File: src/rtl/serial_add_pkg.sv
// Shared definitions for the bit-serial adder controller: FSM encoding and
// parameter range helper.
package serial_add_pkg;

  typedef enum logic [1:0] {
    ST_IDLE = 2'd0,
    ST_RUN  = 2'd1,
    ST_DONE = 2'd2
  } state_e;

  localparam int WIDTH_MIN = 1;
  localparam int WIDTH_MAX = 32;

  function automatic bit width_ok(input int w);
    return (w >= WIDTH_MIN) && (w <= WIDTH_MAX);
  endfunction

endpackage

File: src/rtl/full_adder_unit.sv
// One-bit combinational full adder; the only arithmetic element of the
// serial adder, reused once per bit position over successive cycles.
module full_adder_unit (
  input  logic Ain,
  input  logic Bin,
  input  logic Cin,
  output logic S,
  output logic Cout
);

  assign S    = Ain ^ Bin ^ Cin;
  assign Cout = (Ain & Bin) | (Ain & Cin) | (Bin & Cin);

endmodule

File: src/rtl/serial_add_ctrl.sv
// Bit-serial adder: latches a/b/cin on start, adds one bit per clock LSB
// first through a carry flop, and publishes {cout,sum} with a done pulse.
module serial_add_ctrl
  import serial_add_pkg::*;
#(
  parameter  int WIDTH = 8,
  localparam int CNT_W = $clog2(WIDTH + 1)
) (
  input  logic             clk,
  input  logic             rst_n,
  input  logic             start,
  input  logic [WIDTH-1:0] a,
  input  logic [WIDTH-1:0] b,
  input  logic             cin,
  output logic             busy,
  output logic             done,
  output logic [WIDTH-1:0] sum,
  output logic             cout
);

  if (!width_ok(WIDTH)) begin : g_bad_width
    $error("serial_add_ctrl: WIDTH out of range 1..32");
  end

  localparam logic [CNT_W-1:0] CNT_LAST = CNT_W'(WIDTH - 1);

  state_e             state_q, state_d;
  logic [WIDTH-1:0]   sh_a_q, sh_a_d;
  logic [WIDTH-1:0]   sh_b_q, sh_b_d;
  logic [WIDTH-1:0]   sh_s_q, sh_s_d;
  logic               carry_q, carry_d;
  logic [CNT_W-1:0]   cnt_q, cnt_d;
  logic [WIDTH-1:0]   sum_q, sum_d;
  logic               cout_q, cout_d;
  logic               done_q, done_d;

  logic               fa_s;
  logic               fa_cout;
  logic [WIDTH-1:0]   sh_s_next;

  full_adder_unit u_fa (
    .Ain  (sh_a_q[0]),
    .Bin  (sh_b_q[0]),
    .Cin  (carry_q),
    .S    (fa_s),
    .Cout (fa_cout)
  );

  // New sum bit enters at the MSB so after WIDTH shifts bit 0 lands at the LSB.
  assign sh_s_next = (sh_s_q >> 1) | (WIDTH'(fa_s) << (WIDTH - 1));

  always_comb begin
    // NOTE: every signal gets a default before the case so no path leaves it
    // unassigned; otherwise synthesis infers a latch to hold the old value.
    state_d = state_q;
    sh_a_d  = sh_a_q;
    sh_b_d  = sh_b_q;
    sh_s_d  = sh_s_q;
    carry_d = carry_q;
    cnt_d   = cnt_q;
    sum_d   = sum_q;
    cout_d  = cout_q;
    done_d  = 1'b0;

    case (state_q)
      ST_IDLE, ST_DONE: begin
        if (start) begin
          sh_a_d  = a;
          sh_b_d  = b;
          carry_d = cin;
          cnt_d   = '0;
          state_d = ST_RUN;
        end else begin
          state_d = ST_IDLE;
        end
      end
      ST_RUN: begin
        sh_a_d  = sh_a_q >> 1;
        sh_b_d  = sh_b_q >> 1;
        sh_s_d  = sh_s_next;
        carry_d = fa_cout;
        cnt_d   = cnt_q + CNT_W'(1);
        if (cnt_q == CNT_LAST) begin
          sum_d   = sh_s_next;
          cout_d  = fa_cout;
          done_d  = 1'b1;
          state_d = ST_DONE;
        end
      end
      default: state_d = ST_IDLE;
    endcase
  end

  // NOTE: state flops use non-blocking assignment so every flop samples the
  // pre-edge values, independent of statement order.
  always_ff @(posedge clk or negedge rst_n) begin
    if (!rst_n) begin
      state_q <= ST_IDLE;
      sh_a_q  <= '0;
      sh_b_q  <= '0;
      sh_s_q  <= '0;
      carry_q <= 1'b0;
      cnt_q   <= '0;
      sum_q   <= '0;
      cout_q  <= 1'b0;
      done_q  <= 1'b0;
    end else begin
      state_q <= state_d;
      sh_a_q  <= sh_a_d;
      sh_b_q  <= sh_b_d;
      sh_s_q  <= sh_s_d;
      carry_q <= carry_d;
      cnt_q   <= cnt_d;
      sum_q   <= sum_d;
      cout_q  <= cout_d;
      done_q  <= done_d;
    end
  end

  assign busy = (state_q == ST_RUN);
  assign done = done_q;
  assign sum  = sum_q;
  assign cout = cout_q;

endmodule

File: config.mk
export PLATFORM = asap7
export DESIGN_NAME = serial_add_ctrl
export DESIGN_NICKNAME = d
export VERILOG_FILES = /design/src/rtl/serial_add_pkg.sv /design/src/rtl/full_adder_unit.sv /design/src/rtl/serial_add_ctrl.sv
export SDC_FILE = /design/constraint.sdc
export NUM_CORES = 1
export LEC_CHECK = 0
export BUFFER_PORTS_ARGS = -buffer_cell BUFx2_ASAP7_75t_R
export CAP_MARGIN = 20
export CELL_PAD_IN_SITES_DETAIL_PLACEMENT = 0
export CELL_PAD_IN_SITES_GLOBAL_PLACEMENT = 1
export CORE_AREA = 1 1 8.9 9.1
export CORNER = BC
export CTS_CLUSTER_DIAMETER = 25
export DETAILED_ROUTE_END_ITERATION = 8
export DIE_AREA = 0 0 9.9 10.1
export PLACE_DENSITY = 0.8
export SLEW_MARGIN = 10
export SYNTH_ARGS = -nofsm -noshare
export SYNTH_HDL_FRONTEND = slang
export SYNTH_SLANG_ARGS = --single-unit
File: constraint.sdc
# times in ps, capacitances in fF
create_clock -name clk -period 180 [get_ports clk]
set_clock_uncertainty 20 [all_clocks]
set_input_delay 36 -clock clk [delete_from_list [all_inputs] [get_ports clk]]
set_output_delay 36 -clock clk [all_outputs]
set_load 1 [all_outputs]
==> summary.txt, run 1 <==
Placed design
  – DP Worst Slack: 4.54 ps
  – RePlAce Congestion: 0.531
  – DPL Wire Length: 354 um
  – Port Buffers: 30
  – DP Area: around 33 um2

Layout
  – Final instance area: 36.6 um2
  – Final Core Density: 59.6%
  – Commonest non-fill, non-tap cell in the layout: BUFx2
  – Final nets: between 300 and 400
  – # diodes: 0
  – Share of cells above drive strength 1: between 30 and 40%
  – Area delta synth->final: 31.1%
  – Most frequent cells in the layout: BUFx2 (56), INVx1 (40), DFFASRHQNx1 (40), TIEHIx1 (40), OA21x2 (18)

Synth
  – Register area share after synthesis: between 50% and 60%
  – Yosys warnings: 1
  – Post-Syn Instances: 180
  – Mapped cell area: roughly 28 um2
  – Most used DFF post-synth: DFFASRHQNx1
  – Post-synthesis register bit count: 40
  – Async S/R FF share, synth: 100%
  – Synth cell types: 24
  – Mean post-synth cell area: 0.155 um2

Floorplanning
  – Starting Density: between 40% and 50%
  – Area of the core: 61.3 um2
  – Die area: 100 um2
  – Cell Rows: 29
  – Io pins: 31
  – Die Wd: 9.90 um
  – Die H: 10.1 um

Global routing
  – Tot GR Track Use: 6.68%
  – First-pass GRT wire length: 844 um
  – Number of global-route vias before repair: between 1.5k and 2k
  – Largest net degree at the start of global routing: 31
  – Grt ovf: 0

Clock network
  – Clk Latency, worst-skew pair: between 30 and 40 ps
  – TritonCTS clock tree: built
  – Clk sink count: 40
  – Max clock buf depth: 2
  – Clock Tree Root: BUFx2
  – CTS buffer count: 5
  – H-tree depth: 2
  – Clk pin slew, worst setup/hold paths: 27 ps

Detailed routing
  – Via/cell ratio: about 6.0
  – M3 WL: 268 um
  – Vias: between 2k and 2.5k
  – Routed Antenna Nets: 0
  – M4 routed WL: 36 um
  – Drt total wl: 527 um
  – Number of DRC markers in iteration 0: 59
  – M2 WL: about 200 um
  – Drt pass-1 iters: 4
  – Drt drc: 0
  – Wire per inst: 1.55 um

Setup path
  – Worst path cell trace: INVx2 > AND2x4 > BUFx6f
  – Arrival time at the worst endpoint: roughly 130 ps
  – Critical path launch point type: flip-flop
  – CP endpoint kind: primary output
  – Slowest stage delay, CP: 50 ps
  – Worst path buffer plus inverter count: 2
  – Kind of critical path: reg -> out
  – CP required: 124 ps
  – Crit Path Max Fanout: 2
  – Delay-heaviest family, CP: flip-flops
  – Crit-path slowest cell: DFFASRHQNx1

Pwr
  – Total power: about 1.7 mW
  – Maximum VDD drop: 10000 uV
  – LEAKAGE: 16.2 nW
  – PwrDens: 46100 mW/mm2

Run status
  – Failing checks: negative setup slack
  – Status: complete, but fails checks

Job
  – Maxcap violations: 0

STA
  – Post-route clock period utilization: 101%
  – Slew @ Worst Pin: 53.6 ps
  – Unrepaired setup endpoints after global routing: yes
  – Max-slew violation count: 0
  – Final setup vio count: 1
  – Headroom to the max-slew limit: 83.3%
  – Worst setup margin: -1.81 ps
  – Fin crit period: 182 ps
  – Fin. Hold Viols: 0
  – Max frequency: 5500 MHz
  – Hold slack: 3.47 ps

Min path
  – Worst Hold Class: in -> reg
-- worst min-delay path: stages --
cell and delay [ps]:
BUFx2 10, BUFx2 12, AO32x1 18
-- stage by stage --
| stage | instances | TNS [ps] |
|---|---|---|
| detailed placement | 305 | 0 |
| finish | 341 | -1.81 |
| floorplan | 219 | 0 |
| global placement | 305 | 0 |
| CTS | 338 | -3.28 |
| global route | 341 | -8.45 |
-- worst paths after layout --
check	from	cells past startpoint	slack (ps)	endpoint
max	state_q[0]$_DFFE_PN0P_	3	-2	busy
min	a[7]	3	3	sh_a_q[7]$_DFFE_PN0P_
max reg2reg	cnt_q[1]$_DFFE_PN0P_	3	3	sum[0]$_DFFE_PN0P_
min reg2reg	sh_a_q[7]$_DFFE_PN0P_	2	27	sh_a_q[7]$_DFFE_PN0P_
max in group asynchronous	rst_n	4	112	sum[7]$_DFFE_PN0P_
min in group asynchronous	rst_n	4	7	sh_a_q[5]$_DFFE_PN0P_
-- timing repair --
| item | 4_1_cts | 5_1_grt |
|---|---|---|
| resized for setup | 3 | 1 |
| setup buffers | 4 | 1 |
| endpoints found under the hold margin | 32 | 1 |
| endpoints found under the setup margin | 1 | 26 |
| hold buffers | 21 | 1 |
| pin swaps | 6 | 1 |
| gates cloned | 0 | 1 |
-- state kept, by name, summed over array words and instances (netlist names) --
register	flops
sh_a_q	8
sh_b_q	8
sum	8
sh_s_q	7
cnt_q	4
state_q	2
carry_q	1
cout	1
done	1
-- layout make-up --
class	instances	area, um2
Clock buffer	7	0.714
Tap cell	58	1.69
Fill cell	341	24.7
Multi-Input combinational cell	84	9.67
Timing Repair Buffer	69	5.61
Inverter	42	1.90
Clock inverter	1	0.0729
Sequential cell	40	15.2
Tie cell	40	1.75
-- logic make-up after synthesis --
group | synth area share (%)
buffers and inverters | 11.4
AOI/OAI and AO/OA | 19.1
and+or+nand+nor | 14.2
DFF | 54.4
adders and majority gates | 0.732
other | 0.157
-- power breakdown --
group          switching, mW  leakage [nW]  internal (mW)  total [mW]
clock                  0.110         0.571         0.0906       0.201
sequential            0.0598          4.66          0.557       0.616
combinational          0.410          11.0          0.457       0.867
total                  0.580          16.2           1.10        1.68
-- cell usage after synthesis (2+ instances only) --
| library cell | n | area share, % |
|---|---|---|
| BUFx3 | 3 | 0.94 |
| AO221x2 | 8 | 4.6 |
| AO221x1 | 7 | 3.7 |
| AND5x1 | 2 | 0.84 |
| AO32x1 | 2 | 0.84 |
| AND2x2 | 2 | 0.63 |
| AND3x1 | 17 | 5.3 |
| AO21x1 | 3 | 0.94 |
| OA21x2 | 17 | 6.2 |
| BUFx6f | 3 | 1.6 |
| OR3x1 | 9 | 2.8 |
| BUFx2 | 8 | 2.1 |
| AO31x2 | 2 | 1.7 |
| DFFASRHQNx1 | 40 | 54 |
| OR5x1 | 9 | 3.8 |
| INVx1 | 40 | 6.3 |
-- per-layer routing --
layer	GRT usage [%]	vias to the layer above	part of all wire (%)
M3	13.7	113	51
M6	0	0	0
M4	1.74	30	6.8
M5	2.85	0	4.4
M2	14.4	1102	38
M1	-	784	-
M7	0	-	0
(Power assumes the default switching activity.)
==> run 2, diff against run 1 <==
Settings changed: CTS_BUF_LIST from default to BUFx16f_ASAP7_75t_R.
==> summary.txt, run 2 (synthesis results as in run 1) <==
Global routing
  – Tot GR Track Use: 6.46%
  – Largest net degree at the start of global routing: 31
  – Number of global-route vias before repair: between 1.5k and 2k
  – First-pass GRT wire length: between 800 and 900 um
  – Grt ovf: 0

Setup path
  – Arrival time at the worst endpoint: 183 ps
  – Critical path launch point type: flip-flop
  – Crit Path Max Fanout: 11
  – Kind of critical path: reg -> reg
  – CP endpoint kind: flip-flop
  – CP required: 187 ps

Layout
  – Share of cells above drive strength 1: 34.5%
  – Area delta synth->final: 28.6%
  – # diodes: 0
  – Area of the multi-input gates: just under 10 um2
  – Final nets: 281
  – Most frequent cells in the layout: INVx1 (40), DFFASRHQNx1 (40), TIEHIx1 (40), BUFx2 (31), OA21x2 (18)
  – FF/Latch Area: 15.2 um2
  – Fillcell total: 357

Clock network
  – Clk pin slew, worst setup/hold paths: 9 ps
  – Clk Latency, worst-skew pair: ~32 ps
  – Max clock buf depth: 2
  – CTS buffer count: 5
  – TritonCTS clock tree: built
  – Clock Tree Root: BUFx16f
  – Clk sink count: 40
  – H-tree depth: 2

STA
  – Headroom to the max-slew limit: 83.3%
  – Unrepaired setup endpoints after global routing: no
  – Post-route clock period utilization: 97.9%
  – Hold slack: between 0.15 and 0.2 ps
  – Final setup vio count: 0
  – Slew @ Worst Pin: 53.3 ps
  – Max frequency: between 5000 and 6000 MHz
  – Fin. Hold Viols: 0
  – Post-Route Setup TNS: 0 ps
  – Max-slew violation count: 0
  – Fin crit period: 176 ps

Placed design
  – RePlAce Congestion: 0.531
  – Port Buffers: 30
  – DPL Wire Length: 354 um

Detailed routing
  – Wire per inst: 1.61 um
  – Drt drc: 0
  – Routed Antenna Nets: 0
  – Via/cell ratio: between 6 and 7
  – Drt total wl: 514 um
  – Drt pass-1 iters: 4
  – Number of DRC markers in iteration 0: 44
  – Vias: 1962

Floorplanning
  – Cell Rows: 29
  – Die Wd: 9.90 um
  – Io pins: 31
  – Die area: ~100 um2
  – Area of the core: 61.3 um2
  – Starting Density: 45.5%
  – Die H: approximately 10 um

Min path
  – Worst Hold Class: in -> async

Run status
  – Status: finished, final reports clean

Pwr
  – PwrDens: a little over 50000 mW/mm2
  – LEAKAGE: between 15 and 20 nW
  – Maximum VDD drop: 11900 uV

Job
  – Maxcap violations: 0
-- run 2: path summary, 6_finish.rpt --
| kind | depth (start not counted) | endpoint | slack (ps) | from |
|---|---|---|---|---|
| setup / recovery | 3 | sum[1]$_DFFE_PN0P_ | 4 | cnt_q[1]$_DFFE_PN0P_ |
| hold / removal | 2 | sum[1]$_DFFE_PN0P_ | 0.2 | rst_n |
| setup reg to reg | 3 | sum[1]$_DFFE_PN0P_ | 4 | cnt_q[1]$_DFFE_PN0P_ |
| hold reg to reg | 2 | sh_a_q[7]$_DFFE_PN0P_ | 27 | sh_a_q[7]$_DFFE_PN0P_ |
| max in group asynchronous | 3 | sh_b_q[5]$_DFFE_PN0P_ | 94 | rst_n |
| min in group clk | 2 | sh_b_q[7]$_DFFE_PN0P_ | 1 | b[7] |
-- run 2: per-layer routing --
metal,global-route usage [%],routed length (um),share of wire [%]
M6,0,0,0
M4,1.82,42,8.2
M5,2.76,22,4.3
M2,13.9,193,38
M7,0,0,0
M3,13.2,256,50
-- run 2: through the flow --
step | setup slack (ps) | cell area (um2) | std cells | power (mW) | utilization [%]
after floorplan | 7.50 | 29.6 | 219 | 1.29 | -
after detailed placement | 4.54 | 33.5 | 305 | 1.43 | 54.6
after global placement | 6.27 | 33.5 | 305 | 1.42 | 54.6
final | 3.81 | 35.9 | 319 | 1.86 | 58.5
after CTS | 0.453 | 35.7 | 317 | 1.85 | 58.2
after global routing | 0.986 | 35.9 | 319 | 1.92 | 58.5
-- run 2: final cells by class --
type	instances	area share (%)
repair buffers	47	10.9
flip-flops and latches	40	42.3
clock buffers	5	4.47
well taps	58	4.71
inverters	42	5.28
clock inverters	3	0.528
multi-input cells	84	26.9
tie cells	40	4.88
-- run 2: where the power goes --
part	leakage, nW	internal [mW]	switching [mW]
clock network	1.74	0.259	0.138
registers	4.66	0.563	0.0605
logic	9.93	0.437	0.405
total	16.3	1.26	0.604
-- run 2: timing repair --
| item | CTS | global route |
|---|---|---|
| gates resized for setup | 1 | 1 |
| hold buffers | 1 | 0 |
| pin swaps | 0 | 1 |
| setup buffers | 3 | 1 |
| hold endpoints to repair | 14 | 0 |
| cloned | 0 | 1 |
| setup endpoints to repair | 1 | 17 |
-- run 2: worst max-delay path, cell delays in order, from the launching register on --
cell and delay (ps):
DFFASRHQNx1 52, OR3x1 44, OR5x1 39, OA21x2 15
==> run 3, diff against run 2 <==
Settings changed: CORE_AREA 1 1 8.9 9.1 to 1 1 11.2 7.4, CTS_CLUSTER_SIZE from default to 30, DIE_AREA 0 0 9.9 10.1 to 0 0 12.2 8.4, PLACE_DENSITY 0.8 to 0.79.
==> summary.txt, run 3 (synthesis results as in run 1) <==
Run status
  – Status: finished, final reports clean

Clock network
  – Clock Tree Root: BUFx16f
  – Max clock buf depth: 2
  – H-tree depth: 2
  – CTS buffer count: 5
  – Clk Latency, worst-skew pair: between 30 and 40 ps
  – Clk pin slew, worst setup/hold paths: 8 ps
  – TritonCTS clock tree: built
  – Clk sink count: 40

Placed design
  – Port Buffers: 30
  – RePlAce Congestion: 0.492
  – DP Worst Slack: -1.80 ps
  – DPL Wire Length: between 300 and 400 um

STA
  – Worst setup margin: 3.33 ps
  – Fin crit period: 177 ps
  – Max-slew violation count: 0
  – Final setup vio count: 0
  – Fin. Hold Viols: 0
  – Max frequency: between 5000 and 6000 MHz
  – Post-Route Setup TNS: 0 ps
  – Headroom to the max-slew limit: 78.0%
  – Post-route clock period utilization: 98.1%
  – Unrepaired setup endpoints after global routing: yes
  – Slew @ Worst Pin: 70.5 ps

Layout
  – FF/Latch Area: roughly 15 um2
  – Final nets: 277
  – Commonest non-fill, non-tap cell in the layout: INVx1
  – Share of cells above drive strength 1: 33.1%
  – Most frequent cells in the layout: INVx1 (42), DFFASRHQNx1 (40), TIEHIx1 (40), BUFx2 (30), OA21x2 (18)
  – Area of the multi-input gates: roughly 9.8 um2
  – Area delta synth->final: 26.3%
  – # diodes: 0
  – Fillcell total: 351

Detailed routing
  – Drt drc: 0
  – Routed Antenna Nets: 0
  – Drt total wl: 509 um
  – Via/cell ratio: 6.44
  – Drt pass-1 iters: 4
  – Number of DRC markers in iteration 0: 42
  – Vias: around 2.0k
  – Wire per inst: around 1.7 um

Global routing
  – First-pass GRT wire length: ~800 um
  – Largest net degree at the start of global routing: 22
  – Number of global-route vias before repair: 1802
  – Grt ovf: 0
  – Tot GR Track Use: under 10%

Floorplanning
  – Cell Rows: 23
  – Area of the core: ~63 um2
  – Starting Density: around 44%
  – Die H: 8.40 um
  – Die area: 102 um2
  – Die Wd: 12.2 um
  – Io pins: 31

Setup path
  – Crit Path Max Fanout: 7
  – Critical path launch point type: flip-flop
  – Reg2reg start: cnt_q[1]$_DFFE_PN0P_
  – R2R setup slack: 7 ps
  – Worst R2R Path Depth: 3
  – Worst path buffer plus inverter count: 2
  – CP required: 124 ps
  – Crit-path slowest cell: DFFASRHQNx1
  – Arrival time at the worst endpoint: 121 ps
  – CP endpoint kind: primary output
  – Slowest stage delay, CP: around 45 ps
  – Critical Path Source: state_q[0]$_DFFE_PN0P_
  – Kind of critical path: reg -> out
  – Delay-heaviest family, CP: flip-flops
  – R2R Path End: sum[0]$_DFFE_PN0P_
  – Worst path cell trace: INVx2 > AND2x4 > BUFx6f

Job
  – Maxcap violations: 0

Pwr
  – Maximum VDD drop: 21200 uV
  – PwrDens: 52000 mW/mm2
  – LEAKAGE: roughly 16 nW

Min path
  – Hold Crit Start: b[7]
  – Worst Hold Depth: 2
  – Hold endpoint: sh_b_q[7]$_DFFE_PN0P_
  – Worst Hold Class: in -> reg
## run 3: cell types whose count changed in the layout (fill, tap and decap cells not counted), sizes merged
cell	previous run	this run
BUF	52	48
## run 3: repair_timing
action | 4_1_cts | 5_1_grt
hold buffers | 1 | 0
endpoints found under the hold margin | 20 | 0
gates resized for setup | 2 | 2
endpoints found under the setup margin | 10 | 11
pin swaps | 0 | 0
cloned | 0 | 1
setup buffers | 2 | 1
## run 3: how the worst max path moves through the flow
stage	endpoint	cells after the start
after floorplan	sh_a_q[3]$_DFFE_PN0P_	5
after global placement	sum[7]$_DFFE_PN0P_	3
after detailed placement	sum[5]$_DFFE_PN0P_	3
after CTS	busy	3
after global routing	busy	3
final	busy	3
## run 3: layout make-up
class / instances / area share (%)
Inverter: 42 / 5.38
Sequential cell: 40 / 43.0
Clock inverter: 3 / 0.414
Clock buffer: 5 / 4.55
Tie cell: 40 / 4.96
Tap cell: 46 / 3.81
Multi-Input combinational cell: 84 / 27.9
Timing Repair Buffer: 43 / 9.93
## run 3: metrics by stage
stage	utilization, %	instance area [um2]	power, mW	hold WS, ps	instances
global route	55.9	35.2	1.90	0.701	303
global placement	51.9	32.7	1.40	26.1	290
detailed placement	51.9	32.7	1.41	26.6	290
floorplan	-	29.6	1.29	-0.903	219
CTS	55.5	35.0	1.82	1.33	301
finish	55.9	35.2	1.83	2.28	303
## run 3: metal layers
layer	share of wire (%)	wire length, um	vias to the layer above	track usage (%)
M5	2.9	15	0	1.87
M2	43	221	1068	16.3
M3	44	222	128	10.8
M4	9.6	49	23	2.21
M7	0	0	-	0
M1	-	-	732	-
M6	0	0	0	0
## run 3: report_power, final
part           internal [mW]  total, mW  leakage (nW)  switching [mW]
combinational          0.420      0.823          9.56           0.403
clock                  0.257      0.389          1.70           0.132
sequential             0.563      0.621          4.66          0.0584
total                   1.24       1.83          15.9           0.593
